[src/rtl/proc_input_arbiter.sv]
`default_nettype none
// ============================================================================
// Module   : proc_input_arbiter
// Purpose  : Round-robin read issuer over three input memory pages per event.
//            Optional cycle budget: define PROC_ARB_TIMEOUT_EN.
// Revision : 1.0 - initial release
// ============================================================================
module proc_input_arbiter #(
    parameter int MEM_SIZE = 6,
    parameter int TIMEOUT  = 100
) (
    input  logic                clk,
    input  logic                reset,
    input  logic                en_proc,
    input  logic [1:0]          start,
    input  logic [5:0]          number_in_1,
    input  logic [5:0]          number_in_2,
    input  logic [5:0]          number_in_3,
    output logic [MEM_SIZE+1:0] read_add_1,
    output logic [MEM_SIZE+1:0] read_add_2,
    output logic [MEM_SIZE+1:0] read_add_3,
    output logic                rd_en_1,
    output logic                rd_en_2,
    output logic                rd_en_3,
    output logic [1:0]          sel,
    output logic                valid,
    output logic [1:0]          done,
    output logic                busy,
    output logic                truncated
);

    typedef enum logic [1:0] {
        S_IDLE  = 2'd0,
        S_RUN   = 2'd1,
        S_DRAIN = 2'd2
    } state_t;

    state_t r_state;
    state_t w_state_nxt;

    logic [1:0]                r_start_q;
    logic [1:0]                r_page;
    logic [1:0]                r_last;
    logic [1:0]                r_sel;
    logic [1:0]                r_done;
    logic                      r_valid;
    logic [1:0]                w_grant;
    logic [1:0]                w_src;
    logic                      w_start_chg;
    logic                      w_issue;
    logic                      w_exhausted;
    logic                      w_timeout_hit;
    logic                      w_trunc_go;
    logic                      w_done_upd;
    logic [3:1]                w_nz;
    logic [3:1]                w_left;
    logic [3:1]                w_rd;
    logic [3:1][5:0]           w_num;
    logic [3:1][MEM_SIZE+1:0]  w_addr;

    assign w_num       = {number_in_3, number_in_2, number_in_1};
    assign w_start_chg = (start != r_start_q);
    assign w_issue     = (r_state == S_RUN) && !w_start_chg && en_proc && (w_grant != 2'd0);
    assign w_exhausted = (w_left == 3'b000);

    // Search order begins one past the last granted source; r_last = 0 means none yet.
    always_comb begin
        w_grant = 2'd0;
        w_src   = 2'd0;
        for (int k = 0; k < 3; k++) begin
            w_src = 2'(((int'(r_last) + k) % 3) + 1);
            if ((w_grant == 2'd0) && w_nz[w_src]) begin
                w_grant = w_src;
            end
        end
    end

    for (genvar n = 1; n <= 3; n++) begin : g_src
        logic [5:0]          r_rem;
        logic [MEM_SIZE-1:0] r_idx;
        logic [MEM_SIZE+1:0] r_addr;
        logic                r_rd;
        logic                w_hit;

        assign w_hit     = w_issue && (w_grant == 2'(n));
        assign w_nz[n]   = (r_rem != 6'd0);
        assign w_left[n] = (r_rem > {5'd0, w_hit});
        assign w_rd[n]   = r_rd;
        assign w_addr[n] = r_addr;

        always_ff @(posedge clk) begin
            if (reset) begin
                r_rem  <= 6'd0;
                r_idx  <= '0;
                r_addr <= '0;
                r_rd   <= 1'b0;
            end else begin
                r_rd <= w_hit;
                if (w_hit) begin
                    r_addr <= {r_page, r_idx};
                end
                if (w_start_chg) begin
                    r_rem <= w_num[n];
                    r_idx <= '0;
                end else if (w_trunc_go) begin
                    r_rem <= 6'd0;
                end else if (w_hit) begin
                    r_rem <= r_rem - 6'd1;
                    r_idx <= r_idx + MEM_SIZE'(1);
                end
            end
        end
    end

`ifdef PROC_ARB_TIMEOUT_EN
    localparam int c_CW = $clog2(TIMEOUT + 1);

    logic [c_CW-1:0] r_cyc;
    logic            r_trunc;

    always_ff @(posedge clk) begin
        if (reset) begin
            r_cyc   <= '0;
            r_trunc <= 1'b0;
        end else begin
            r_trunc <= w_trunc_go;
            if (w_start_chg) begin
                r_cyc <= '0;
            end else if ((r_state == S_RUN) && en_proc) begin
                r_cyc <= r_cyc + c_CW'(1);
            end
        end
    end

    assign w_timeout_hit = (r_state == S_RUN) && en_proc && (r_cyc == c_CW'(TIMEOUT - 1));
    assign truncated     = r_trunc;
`else
    // Without the budget an event never times out; TIMEOUT has no effect.
    assign w_timeout_hit = (TIMEOUT < 0);
    assign truncated     = 1'b0;
`endif

    always_comb begin
        w_state_nxt = r_state;
        w_trunc_go  = 1'b0;
        w_done_upd  = 1'b0;
        case (r_state)
            S_IDLE: begin
                if (w_start_chg) w_state_nxt = S_RUN;
            end
            S_RUN: begin
                if (w_start_chg) begin
                    w_done_upd  = 1'b1;
                    w_state_nxt = S_RUN;
                end else if (w_exhausted) begin
                    w_state_nxt = S_DRAIN;
                end else if (w_timeout_hit) begin
                    w_state_nxt = S_DRAIN;
                    w_trunc_go  = 1'b1;
                end
            end
            S_DRAIN: begin
                w_done_upd  = 1'b1;
                w_state_nxt = w_start_chg ? S_RUN : S_IDLE;
            end
            default: w_state_nxt = S_IDLE;
        endcase
    end

    always_ff @(posedge clk) begin
        if (reset) r_state <= S_IDLE;
        else       r_state <= w_state_nxt;
    end

    always_ff @(posedge clk) begin
        if (reset) begin
            r_start_q <= 2'd0;
            r_page    <= 2'd0;
            r_last    <= 2'd0;
            r_done    <= 2'd0;
            r_valid   <= 1'b0;
            r_sel     <= 2'd0;
        end else begin
            r_start_q <= start;
            if (w_start_chg) begin
                r_page <= start;
                r_last <= 2'd0;
            end else if (w_issue) begin
                r_last <= w_grant;
            end
            if (w_done_upd) r_done <= r_page;
            r_valid <= |w_rd;
            r_sel   <= w_rd[1] ? 2'd1 : (w_rd[2] ? 2'd2 : (w_rd[3] ? 2'd3 : 2'd0));
        end
    end

    assign read_add_1 = w_addr[1];
    assign read_add_2 = w_addr[2];
    assign read_add_3 = w_addr[3];
    assign rd_en_1    = w_rd[1];
    assign rd_en_2    = w_rd[2];
    assign rd_en_3    = w_rd[3];
    assign sel        = r_sel;
    assign valid      = r_valid;
    assign done       = r_done;
    assign busy       = (r_state != S_IDLE);

endmodule
`default_nettype wire

[config.mk]
export PLATFORM = ihp-sg13g2
export DESIGN_NAME = proc_input_arbiter
export DESIGN_NICKNAME = d
export VERILOG_FILES = /design/src/rtl/proc_input_arbiter.sv
export SDC_FILE = /design/constraint.sdc
export NUM_CORES = 1
export LEC_CHECK = 0
export ABC_AREA = 1
export ABC_CLOCK_PERIOD_IN_PS = 1300
export BUFFER_PORTS_ARGS = -buffer_cell sg13g2_buf_2
export CORE_UTILIZATION = 50
export CTS_CLUSTER_SIZE = 6
export DETAILED_ROUTE_END_ITERATION = 10
export GPL_TIMING_DRIVEN = 0
export MAX_ROUTING_LAYER = Metal4
export PLACE_DENSITY_LB_ADDON = 0.3
export SLEW_MARGIN = 20
export SYNTH_ARGS = -nofsm -noshare
export SYNTH_HDL_FRONTEND = slang
export SYNTH_SLANG_ARGS = --single-unit
[constraint.sdc]
create_clock -name clk -period 1.3 [get_ports clk]
set_input_delay 0.065 -clock clk [delete_from_list [all_inputs] [get_ports clk]]
set_output_delay 0.065 -clock clk [all_outputs]
set_load 0.005 [all_outputs]
# Word level (Yosys, flattened, before mapping)

Cells that the tools add are included.

Logic and storage cells: 98
Bits in writable memories: 0
Memory bits (read-only): 0
Output and inout port bits: 34
Input bits: 23
Memories kept: 0
Bits in latches: 0
Register bits: 76

Shift-type cells: 0
Add/sub/neg operators: 11
Divide/modulo/power cells: 3
Mux-type cells: 25
Multipliers: 0
Bitwise operators: 0
Order comparisons: 6
Eq/ne operators: 8
Reductions and logical operators: 25

Operators with widths:

| operator                                               | count |
|---|---|
| remainder unit 32 x 3 -> 32 bit, second input constant | 2 |
| two-way mux 6 bit                                      | 6 |
| remainder unit 3 x 3 -> 32 bit, second input constant  | 1 |
| adder 6 x 1 -> 6 bit, second input constant            | 3 |
| greater-than comparator 6 x 1 -> 1 bit                 | 3 |
| nonzero test 6 bit                                     | 3 |
| subtractor 6 x 1 -> 6 bit, second input constant       | 3 |
| two-way mux 2 bit                                      | 8 |
| nonzero test 2 bit                                     | 5 |
| < comparator 2 x 3 -> 1 bit, second input constant     | 3 |
| logical AND 1 bit                                      | 8 |
| adder 2 bit, second input constant                     | 3 |
| binary-select mux 1 bit (select 2 bit)                 | 3 |
| equality test 2 bit, second input constant             | 3 |
| logical NOT 2 bit                                      | 3 |
| two-way mux 1 bit                                      | 6 |
| case mux 2 bit (3 select lines)                        | 1 |
| equality test 2 x 1 -> 1 bit, second input constant    | 2 |
| OR reduction 2 bit                                     | 2 |
| adder 2 x 1 -> 3 bit, second input constant            | 1 |
| adder 2 x 2 -> 3 bit, second input constant            | 1 |
| logical NOT 3 bit                                      | 1 |
| != test 3 bit, second input constant                   | 1 |
| OR reduction 3 bit                                     | 1 |
| 5 further kinds                                        | 5 |

# Longest topological paths before layout

Gate-level depths: netlist of the first run.

Depth after elaboration: 19
Mapped depth: 20
Depth with buffers taken out: 19

# Worst setup path before layout of the first run

No wires, ideal clock.

Path kind: register to register
Start: reg g_src[3].r_rem[0]
End: reg g_src[3].r_idx[5]
Cell stages (with the launch flop): 17
Library setup time: 0.124 ns
Required time: 1.176 ns
Path slack: -0.154 ns
Arrival time: 1.330 ns
Clock period less this slack: 1.454 ns
Buffers on the path: 1
Cell sequence: dfrbpq_1 nor2_2 nand3_1 nand2_1 nand2_2 nor2_2 nand3_1 nand2_1 inv_1 nand2_1 nand2_2 nor2_2 buf_8 inv_4 nor4_2 xnor2_1 nor2_1

Word-level cells in the longest chain between the ends: 13
Elaborated cells on any way between the ends: 18
Classes of those cells: eq/ne: 1; mux: 9; reduce/logical: 8

RTL lines:

| what                                    | line | text |
|---|---|---|
| start, declared                         | 79   | `logic [5:0] r_rem;` |
| start signal, assigned                  | 103  | `r_rem <= w_num[n];` |
| start signal, assigned                  | 108  | `r_rem <= r_rem - 6'd1;` |
| nonzero test 6 bit *                    | 86   | `assign w_nz[n] = (r_rem != 6'd0);` |
| binary-select mux 1 bit (select 2 bit)  | 72   | `if ((w_grant == 2'd0) && w_nz[w_src]) begin` |
| two-way mux 1 bit (not written as such) | 72   |  |
| two-way mux 2 bit                       | 72   |  |
| logical NOT 2 bit                       | 72   |  |
| logical AND 1 bit                       | 72   |  |
| two-way mux 2 bit                       | 72   |  |
| logical NOT 2 bit                       | 72   |  |
| logical AND 1 bit                       | 72   |  |
| two-way mux 2 bit *                     | 72   |  |
| nonzero test 2 bit                      | 63   | `assign w_issue = (r_state == S_RUN) && !w_start_chg && en_proc && (w_grant != 2'd0);` |
| logical AND 1 bit                       | 63   |  |
| logical AND 1 bit *                     | 85   | `assign w_hit = w_issue && (w_grant == 2'(n));` |
| end signal, assigned                    | 109  | `r_idx <= r_idx + MEM_SIZE'(1);` |
| end, declared                           | 80   | `logic [MEM_SIZE-1:0] r_idx;` |

Mark *: on every way between the ends. The rest lies on a longest branch, timed or not. The select of a mux whose other input is x is not followed.
A chain may end at the register's enable or synchronous reset.

# Worst setup path after layout of the first run

Start: reg g_src[1].r_rem[0]
End: reg g_src[2].r_idx[5]

Word-level cells in the longest chain between the ends: 13
Elaborated cells on any way between the ends: 18
Classes of those cells: eq/ne: 1; mux: 9; reduce/logical: 8

RTL lines:

| what                                    | line |
|---|---|
| start, declared                         | 79 |
| start signal, assigned                  | 103 |
| start signal, assigned                  | 108 |
| nonzero test 6 bit *                    | 86 |
| binary-select mux 1 bit (select 2 bit)  | 72 |
| two-way mux 1 bit (not written as such) | 72 |
| two-way mux 2 bit                       | 72 |
| logical NOT 2 bit                       | 72 |
| logical AND 1 bit                       | 72 |
| two-way mux 2 bit                       | 72 |
| logical NOT 2 bit                       | 72 |
| logical AND 1 bit                       | 72 |
| two-way mux 2 bit *                     | 72 |
| nonzero test 2 bit                      | 63 |
| logical AND 1 bit                       | 63 |
| logical AND 1 bit *                     | 85 |
| end signal, assigned                    | 109 |
| end, declared                           | 80 |

Marks and branches as above.

==> results.md, run 1 <==
- RSZ-0062 raised after global routing: yes
- Reg clk slew, reported paths: 0.04 ns
- LEAKAGE: 249 nW
- Total GRT Usage: 17.1%
- Sequential share of the synthesized area: 53.8%
- Pwr Total: 6.19 mW
- Fin. max-slew vios: 0
- Routability Congestion: between 0.6 and 0.7
- Total CTS buffers: 17
- Tmin final: 2.05 ns
- Max Freq: 0.489 GHz
- DRT Metal2 WL: 11400 um
- Required @ worst endpoint: 1.50 ns
- Via-per-instance ratio: between 6 and 7
- Crit. End Element: register
- Period utilization: 157%
- Die area: 23300 um^2
- Routed WL: 24500 um
- Fill count: 351
- Hold crit path type: input port to register
- Worst hold path cell count: 5
- Status: complete, but fails checks
- Routed wire per std cell: 29.9 um
- Iteration-0 DRC Markers: between 700 and 800
- Worst-Margin Slew: 0.310 ns
- Initial antenna violation count: 0
- R2r endpoint: g_src[2].r_idx[5]$_SDFFE_PP0P_
- Critical path peak fanout: 4
- Startpoint Class: register
- Synthesis-stage register bit count: 76
- Hold WS: approximately 0.067 ns
- Max-fanout violation count: 1
- Die W: 153 um
- Metal4 wire len: 4090 um
- Share of layout cells above drive strength 1: 31.4%
- Synth area leader: dfrbpq_1
- CP Launch Point: g_src[1].r_rem[0]$_SDFFE_PP0P_
- Hold path endpoint: g_src[2].r_rem[4]$_SDFFE_PP0P_
- Kind of critical path: register to register
- Final worst-path setup slack: -0.747 ns
- Final-report hold violation count: 0
- Worst clock skew: 0.00780 ns
- Synth warn: 1
- RR Startpoint: g_src[1].r_rem[0]$_SDFFE_PP0P_
- Core ar.: 13300 um^2
- Longest Clk Path Bufs: 2
- Syn Inst Count: 450
- Register Area: 3750 um^2
- Metal3 WL: 8980 um
- GRT overflow: 0
- Max incr delay on CP: roughly 0.24 ns
- CP Cell Sequence: nor2_2, nand3_1, nor2b_2, nor2b_2, nor2_2, nand3_1, nand3_1, nand2_2, buf_1, nand2b_2, buf_8, nor4_2, nor2_2, nor3_2
- Largest net degree at the start of global routing: 17
- # DRC: 0
- Worst-Skew Late Latency: 0.34 ns
- Layout net count: 829
- Placement Setup Slack: -0.774 ns
- Multi-input logic area: 2920 um^2
- Tap cells: 0
- Clock Tree Root: buf_4
- I/O pin cnt: 57
- Die height: 153 um
- Cell area after synthesis: ~6900 um^2
- Vias in the first global route: between 4000 and 5000
- PD cells: 543 nW/um^2
- Setup violators final: 67
- CTS tree: done
- Yosys top cell area share: 53.8%
- Max transition margin: 87.6%
- Starting Density: 52.1%
- R2R depth: 14
- R2r setup slk: -0.75 ns
- Crit path DAT: about 2.3 ns
- DRT Pass-1 Iters: 7
- Area delta synth->final: 64.5%
- Synth top area cells: dfrbpq_1 (54%), a21oi_1 (7.6%), o21ai_1 (7.2%)
- H-tree levels: 4
- FP Rows: 30
- Hold path start: number_in_2[4]
- Peak VDD IR: approximately 0.0087 V
- Syn Area/Cell: 15.4 um^2
- Post-synth cell types: 32
- Buffers added on ports: 54
- First-pass GRT wire length: 32200 um
- Via count: 5101
- Slowest cell on crit path: nor4_2
- Clock sinks: 76
- Routed Antenna Nets: 0
- Total Neg Setup Slack: -40.74 ns
- Failing checks: max-fanout violations, negative setup slack
- ANT cells: 0
- Max Cap Viol: 0
- HPWL Detailed: 11100 um
-- sequential cells by signal, indices dropped and copies added, names as in the netlist --
| register | flops |
|---|---|
| sel | 2 |
| done | 2 |
| r_start_q | 2 |
| r_state | 2 |
| g_src.r_idx | 18 |
| rd_en_3 | 1 |
| r_page | 2 |
| read_add_1 | 8 |
| read_add_2 | 8 |
| g_src.r_rem | 18 |
| rd_en_2 | 1 |
| rd_en_1 | 1 |
| r_last | 2 |
| valid | 1 |
| read_add_3 | 8 |
-- cell type report --
class / count / share of cell area [%]
inverter: 70 / 4.16
multi-input combinational: 285 / 25.6
clock inverter: 4 / 0.191
clock buffer: 28 / 4.14
tie: 77 / 4.91
sequential: 76 / 33.0
buffer: 17 / 2.40
timing repair buffer: 262 / 25.7
-- metal layers --
| metal | share of wire [%] | up-vias | global-route usage [%] |
|---|---|---|---|
| Metal5 | 0 | - | - |
| Metal4 | 17 | 0 | 2.22 |
| Metal3 | 37 | 585 | 16.2 |
| Metal2 | 47 | 2331 | 33.3 |
| Metal1 | - | 2185 | - |
-- through the flow --
stage / instances / util, % / area [um^2]
CTS: 799 / 82.1 / 10900
global placement: 579 / 60.6 / 8050
floorplan: 525 / - / 7560
finish: 819 / 85.8 / 11400
detailed placement: 595 / 61.5 / 8170
global route: 819 / 85.8 / 11400
-- cell usage in the layout, fill, tap and decap left out, drive strengths merged, types with 6 or more instances in the layout --
cell | netlist | routed
buf | 17 | 290
tiehi | 1 | 76
dfrbpq | 76 | 76
inv | 70 | 74
a21oi | 58 | 58
o21ai | 55 | 55
nand2 | 51 | 51
nor2 | 48 | 48
nand3 | 24 | 24
dlygate4sd3 | 0 | 17
nor3 | 17 | 17
a22oi | 7 | 7
xnor2 | 6 | 6
-- critical path, delay by kind of cell (launching register included) --
kind          cells  cell delay (ns)
buf+inv           2             0.20
flops             1             0.20
simple gates     12             1.50
-- worst max-delay path by stage --
stage | endpoint | slack [ns] | cells past startpoint
floorplan | g_src[2].r_idx[4]$_SDFFE_PP0P_ | -0.15 | 16
global placement | read_add_1[6]$_SDFFE_PP0P_ | -0.37 | 14
detailed placement | read_add_3[7]$_SDFFE_PP0P_ | -0.77 | 14
CTS | g_src[1].r_rem[5]$_SDFFE_PP0P_ | -0.34 | 18
global route | g_src[1].r_idx[0]$_SDFFE_PP0P_ | -0.83 | 17
finish | g_src[2].r_idx[5]$_SDFFE_PP0P_ | -0.75 | 14
-- report_power, final --
part | internal, mW | switching, mW | total (mW)
clock | 1.03 | 0.740 | 1.77
sequential | 3.30 | 0.0552 | 3.36
combinational | 0.455 | 0.607 | 1.06
-- synthesized netlist by cell type --
| cell type | n |
|---|---|
| nand3b_1 | 2 |
| a221oi_1 | 1 |
| nand4_1 | 1 |
| buf_4 | 1 |
| a21o_1 | 2 |
| nor2b_2 | 1 |
| tielo | 1 |
| nand3_1 | 24 |
| buf_8 | 1 |
| nand2_1 | 42 |
| buf_2 | 3 |
| a22oi_1 | 7 |
| o21ai_1 | 55 |
| nor3_2 | 4 |
| nor3_1 | 13 |
| nand2b_1 | 1 |
| nand2b_2 | 1 |
| nor2_2 | 16 |
| inv_4 | 3 |
| nor4_1 | 3 |
| inv_2 | 2 |
| and2_1 | 2 |
| nor4_2 | 2 |
| xnor2_1 | 6 |
| inv_1 | 65 |
| nor2_1 | 32 |
| nor2b_1 | 3 |
| buf_1 | 12 |
| tiehi | 1 |
| a21oi_1 | 58 |
| dfrbpq_1 | 76 |
| nand2_2 | 9 |
-- kinds of logic after synthesis --
logic type,share of synthesized area (%)
and+or+nand+nor,20.3
other,0.210
buffers and inverters,7.99
DFF,53.8
AOI/OAI and AO/OA,16.5
xor gates and xnor gates,1.26
-- what timing repair did --
action,CTS,global route
hold buffers,17,0
setup endpoints to repair,69,69
resized for setup,116,68
setup buffers,191,46
hold endpoints to repair,19,0
pin swaps,57,53
(Power assumes the default switching activity.)
==> run 2, diff against run 1 <==
GPL_ROUTABILITY_DRIVEN = 0   (was not set)
REMOVE_ABC_BUFFERS = 1   (was not set)
SETUP_SLACK_MARGIN = 0.3   (was not set)
==> run 2 against run 1 <==
Effect of this change: the run still ends with max-fanout violations, negative setup slack unresolved; worst setup slack got worse by 0.16 ns; sequential power hardly changed; first-iteration DRC count decreased by 3.7%; fmax down 7.1%; largest power group unchanged; routed wire length up 1.3%; design area is essentially flat; clock power shrank 7%; non-clock buffer count down 27; register-to-register slack worse by 0.16 ns; die area is the same; via count fell by 0.55%.
==> results.md, run 2 (synthesized netlist as in run 1, its figures left out) <==
- CTS tree: done
- Combined buffer and inverter count along the critical path: 7
- R2r setup slk: -0.90 ns
- Critical path peak fanout: 3
- Max-fanout violation count: 1
- Total Neg Setup Slack: -51.00 ns
- Crit path max-delay family: simple AND/OR/NAND/NOR gates
- DRT Pass-1 Iters: 5
- Largest net degree at the start of global routing: 17
- Layout net count: between 800 and 900
- CP Launch Point: r_last[1]$_SDFFE_PP0P_
- Peak VDD IR: 0.0127 V
- # DRC: 0
- Worst-Margin Slew: ~0.27 ns
- I/O pin cnt: 57
- Max Freq: between 0.4 and 0.5 GHz
- Final worst-path setup slack: -0.903 ns
- Failing checks: max-fanout violations, negative setup slack
- HPWL Detailed: 10100 um
- Hold WS: between 0.02 and 0.025 ns
- H-tree levels: 4
- Starting Density: 52.1%
- LEAKAGE: about 250 nW
- Area delta synth->final: 64.6%
- Routed WL: approximately 25000 um
- Crit. path cell count: 22
- Max transition margin: 89.3%
- Via-per-instance ratio: 6.50
- Period utilization: 169%
- Status: complete, but fails checks
- Die W: 153 um
- Buffers added on ports: 55
- RR Startpoint: r_last[1]$_SDFFE_PP0P_
- Placement Setup Slack: -0.849 ns
- RSZ-0062 raised after global routing: yes
- Share of layout cells above drive strength 1: 33.9%
- Largest regs: g_src.r_idx: 18 flops, g_src.r_rem: 18 flops
- Iteration-0 DRC Markers: 707
- Slowest cell on crit path: dfrbpq_1
- Worst clock skew: ~0.007 ns
- Routed wire per std cell: 31.8 um
- Non-filler cells, final: slightly below 800
- Required @ worst endpoint: between 1.5 and 2 ns
- Tmin final: 2.20 ns
- CP Cell Sequence: inv_2, nand2_2, inv_1, nor2_2, inv_1, nor2_1, nor2_2, nand2_2, nand3_1, and2_1, nand2_2, buf_2, inv_4, nor2_2, nand2b_2, buf_8, buf_16, nor3_2, nand2_2, nor2_2, nor2_2, nor3_2
- CP dominant cell by count: nor2_2
- Crit path DAT: roughly 2.4 ns
- Die area: 23300 um^2
- Reg clk slew, reported paths: 0.04 ns
- Worst-Skew Late Latency: roughly 0.34 ns
- R2R depth: 22
- Tap cells: 0
- Clock sinks: 76
- Fin. max-slew vios: 0
- Fill count: 372
- FP Rows: 30
- Final core utilization: 85.8%
- Crit path to: g_src[2].r_idx[4]$_SDFFE_PP0P_
- Clock Tree Root: buf_4
- Initial antenna violation count: 0
- Total CTS buffers: 17
- Core ar.: 13300 um^2
- Startpoint Class: register
- Total GRT Usage: 15.2%
- Cell count after placement: 590
- First-pass GRT wire length: 28800 um
- Routed Antenna Nets: 0
- Final-report hold violation count: 0
- Hold crit path type: input port to register
- Setup violators final: 67
- R2r endpoint: g_src[2].r_idx[4]$_SDFFE_PP0P_
- Vias in the first global route: 4309
- Longest Clk Path Bufs: 2
- GRT overflow: 0
- Die height: 153 um
- Kind of critical path: register to register
- ANT cells: 0
- Crit. End Element: register
- Most common cell after layout, fill and taps aside: buf_1
- Max incr delay on CP: approximately 0.22 ns
- PD cells: about 540 nW/um^2
- Via count: 5073
- Max Cap Viol: 0
- Most frequent cells in the layout: buf_1 (110), buf_2 (79), tiehi (76)
-- run 2: power breakdown --
| group | total, mW | switching (mW) | internal, mW |
|---|---|---|---|
| Clock | 1.64 | 0.698 | 0.938 |
| Combinational | 1.12 | 0.628 | 0.496 |
| Sequential | 3.36 | 0.0601 | 3.30 |
| Total | 6.12 | 1.39 | 4.73 |
-- run 2: through the flow --
step                instance area [um^2]  power (mW)
floorplan                           7320        3.69
global placement                    7810        3.82
detailed placement                  8010        3.86
CTS                                10300        5.73
global route                       11400        6.27
finish                             11400        6.12
-- run 2: worst register-to-register path: stages, from the launching register on --
cell and delay [ns]:
dfrbpq_1 0.22, inv_2 0.07, nand2_2 0.05, inv_1 0.07, nor2_2 0.12, inv_1 0.11
nor2_1 0.12, nor2_2 0.06, nand2_2 0.05, nand3_1 0.13, and2_1 0.12, nand2_2 0.04
buf_2 0.09, inv_4 0.04, nor2_2 0.08, nand2b_2 0.07, buf_8 0.10, buf_16 0.08
nor3_2 0.11, nand2_2 0.10, nor2_2 0.09, nor2_2 0.05, nor3_2 0.08
-- run 2: per-layer routing --
metal | wire length (um) | vias up | GRT usage, %
Metal5 | 0 | - | -
Metal4 | 4450 | 0 | 1.94
Metal3 | 8970 | 568 | 14.3
Metal2 | 11400 | 2375 | 29.7
Metal1 | - | 2130 | -
-- run 2: worst min path at each step --
stage | slack (ns) | cells after the start | startpoint | to
finish | 0.02 | 3 | reset | g_src[3].r_rem[1]$_SDFFE_PP0P_
global route | 0.01 | 3 | reset | g_src[3].r_rem[1]$_SDFFE_PP0P_
CTS | 0.008 | 5 | number_in_3[1] | g_src[3].r_rem[1]$_SDFFE_PP0P_
detailed placement | 0.26 | 3 | start[1] | r_start_q[1]$_SDFF_PP0_
global placement | 0.26 | 3 | start[1] | r_start_q[1]$_SDFF_PP0_
floorplan | 0.12 | 1 | reset | r_state[0]$_SDFFE_PP0P_
-- run 2: layout make-up --
| class | count | area [um^2] | share of cell area, % |
|---|---|---|---|
| tie cells | 77 | 559 | 4.90 |
| flip-flops and latches | 76 | 3750 | 32.9 |
| clock buffers | 17 | 392 | 3.44 |
| repair buffers | 252 | 3320 | 29.1 |
| clock inverters | 4 | 21.8 | 0.191 |
| multi-input cells | 285 | 2900 | 25.4 |
| inverters | 70 | 461 | 4.04 |
-- run 2: repair_timing --
item	CTS	global route
setup buffers	115	38
endpoints found under the setup margin	72	71
hold buffers	17	0
resized for setup	137	101
pin swaps	46	46
endpoints found under the hold margin	19	0
==> run 3, diff against run 2 <==
CELL_PAD_IN_SITES_DETAIL_PLACEMENT = 2   (was not set)
CELL_PAD_IN_SITES_GLOBAL_PLACEMENT = 2   (was not set)
CORE_UTILIZATION = 34   (was 50)
==> run 3 against run 2 <==
Effect of this change: the run ends with negative hold slack, max-fanout violations, negative setup slack unresolved; hold slack worse by 0.021 ns; combinational power hardly changed; fmax is 7.7% lower; die area is 35% higher; global-route usage is 0.77 points lower; flip-flop and latch count stayed put; routed wire length is 26% higher; largest cell class unchanged.
==> results.md, run 3 (synthesized netlist as in run 1, its figures left out) <==
- Status: complete, but fails checks
- Failing checks: negative hold slack, max-fanout violations, negative setup slack
- Fin. max-slew vios: 0
- Setup violators final: 68
- Uppermost layer routed: Metal4
- H-tree levels: 4
- Worst clock skew: 0.0130 ns
- HPWL Detailed: 12500 um
- Metal3 WL: about 13000 um
- Dpl cell area: around 8000 um^2
- LEAKAGE: 597 nW
- Iteration-0 DRC Markers: 329
- DRT Pass-1 Iters: 4
- Total GRT Usage: 14.4%
- Hold WS: -0.000162 ns
- CP Cell Sequence: nor2_2, nand3_1, nand2_1, nand2_2, nor2_2, buf_2, nand3_1, nand2_1, inv_2, nand2_2, nand2_2, nor2_2, buf_8, buf_16, buf_16, nand3_1, nor2_2, inv_2, o21ai_1, a21oi_1
- Kind of critical path: register to register
- # DRC: 0
- Clock sinks: 76
- Period utilization: 184%
- Buffers added on ports: 55
- ANT cells: 0
- Routed Antenna Nets: 0
- Total Neg Setup Slack: -55.50 ns
- Post-route design area: approximately 12000 um^2
- Starting Density: a little over a third
- Layout net count: 822
- Max Freq: between 0.4 and 0.5 GHz
- Non-filler cells, final: 801
- Crit. End Element: register
- GRT overflow: 0
- Metal4 wire len: approximately 1500 um
- Share of layout cells above drive strength 1: between 30% and 40%
- Slowest cell on crit path: dfrbpq_2
- Most common cell after layout, fill and taps aside: buf_1
- CP dominant cell by count: nor2_2
- Required @ worst endpoint: about 1.5 ns
- Longest Clk Path Bufs: 2
- RR Startpoint: g_src[2].r_rem[2]$_SDFFE_PP0P_
- Max-fanout violation count: 1
- I/O pin cnt: 57
- Largest regs: g_src.r_idx: 18 flops, g_src.r_rem: 18 flops
- Routed wire per std cell: just under 40 um
- Largest net degree at the start of global routing: 17
- PD cells: 621 nW/um^2
- Tmin final: approximately 2.4 ns
- Routed WL: about 31000 um
- R2r setup slk: -1.09 ns
- Area delta synth->final: 69.6%
- FP Rows: 37
- CTS tree: done
- Crit path DAT: 2.56 ns
- Clock Tree Root: buf_8
- CP Launch Point: g_src[2].r_rem[2]$_SDFFE_PP0P_
- Final core utilization: 59.1%
- Via count: 4765
- Hold crit path type: input port to register
- Startpoint Class: register
- Final-report hold violation count: 1
- Tap cells: 0
- Worst-Margin Slew: 0.279 ns
- Total CTS buffers: 17
- Max transition margin: 88.9%
- Max Cap Viol: 0
- Core ar.: 19900 um^2
- First-pass GRT wire length: 35900 um
- Die area: 31600 um^2
- DRT Metal2 WL: around 17000 um
- Die W: around 180 um
- Reg clk slew, reported paths: about 0.030 ns
- Cell count after placement: 591
- Worst-Skew Late Latency: 0.31 ns
- Via-per-instance ratio: 5.95
- Die height: 178 um
- Initial antenna violation count: 0
- Critical path peak fanout: 4
- Pwr Total: 7.30 mW
- RSZ-0062 raised after global routing: yes
- Final worst-path setup slack: -1.09 ns
- R2r endpoint: g_src[3].r_idx[3]$_SDFFE_PP0P_
- Peak VDD IR: 0.0166 V
- Vias in the first global route: 4553
- Placement Setup Slack: -1.20 ns
- Max incr delay on CP: 0.21 ns
- Crit path to: g_src[3].r_idx[3]$_SDFFE_PP0P_
- R2R depth: 20
- Most frequent cells in the layout: buf_1 (136), buf_2 (79), tiehi (76)
run 3: cell count changes in the layout (fill, tap and decap cells not counted), moves of 2 or more:
cell	previous run	this run
buf_16	21	34
dfrbpq_1	62	60
nand2_1	26	30
dfrbpq_2	14	16
buf_4	3	6
nor2_2	31	35
nor2_1	17	13
buf_8	39	21
dlygate4sd3_1	17	13
nand2_2	25	21
buf_1	110	136
inv_1	54	52
run 3: power by group:
group          total [mW]  switching (mW)  internal (mW)
logic                1.14           0.641          0.495
registers            3.37          0.0661           3.30
clock network        2.79           0.936           1.85
total                7.30            1.64           5.65
run 3: final cells by class:
| class | instances | area, um^2 |
|---|---|---|
| Fill cell | 1197 | 8130 |
| Sequential cell | 76 | 3750 |
| Clock inverter | 4 | 21.8 |
| Tie cell | 77 | 559 |
| Timing Repair Buffer | 272 | 3290 |
| Clock buffer | 17 | 749 |
| Multi-Input combinational cell | 285 | 2900 |
| Inverter | 70 | 468 |
run 3: critical path: cells and delay by family, from the launching register on:
kind	cells	cell delay [ns]
simple gates	12	1.30
buf+inv	6	0.50
compound gates	2	0.24
flops	1	0.21
run 3: worst min-delay path by stage:
stage                                     end  depth (start not counted)            from
2_1_floorplan         r_state[0]$_SDFFE_PP0P_                          1           reset
3_3_place_gp          r_start_q[0]$_SDFF_PP0_                          3        start[0]
3_5_place_dp                sel[0]$_SDFF_PP0_                          2           reset
4_1_cts        g_src[3].r_rem[4]$_SDFFE_PP0P_                          3  number_in_3[4]
5_1_grt        g_src[2].r_rem[5]$_SDFFE_PP0P_                          3  number_in_2[5]
6_report       g_src[2].r_rem[5]$_SDFFE_PP0P_                          3  number_in_2[5]
run 3: layer usage:
layer,up-vias,GRT usage (%)
Metal4,0,0.587
Metal1,2168,-
Metal2,2444,28.7
Metal3,153,14.1
Metal5,-,-
run 3: what timing repair did:
action,4_1_cts,5_1_grt
setup buffers,86,90
resized for setup,113,121
hold buffers,12,1
hold endpoints to repair,14,1
setup endpoints to repair,73,73
pin swaps,39,63
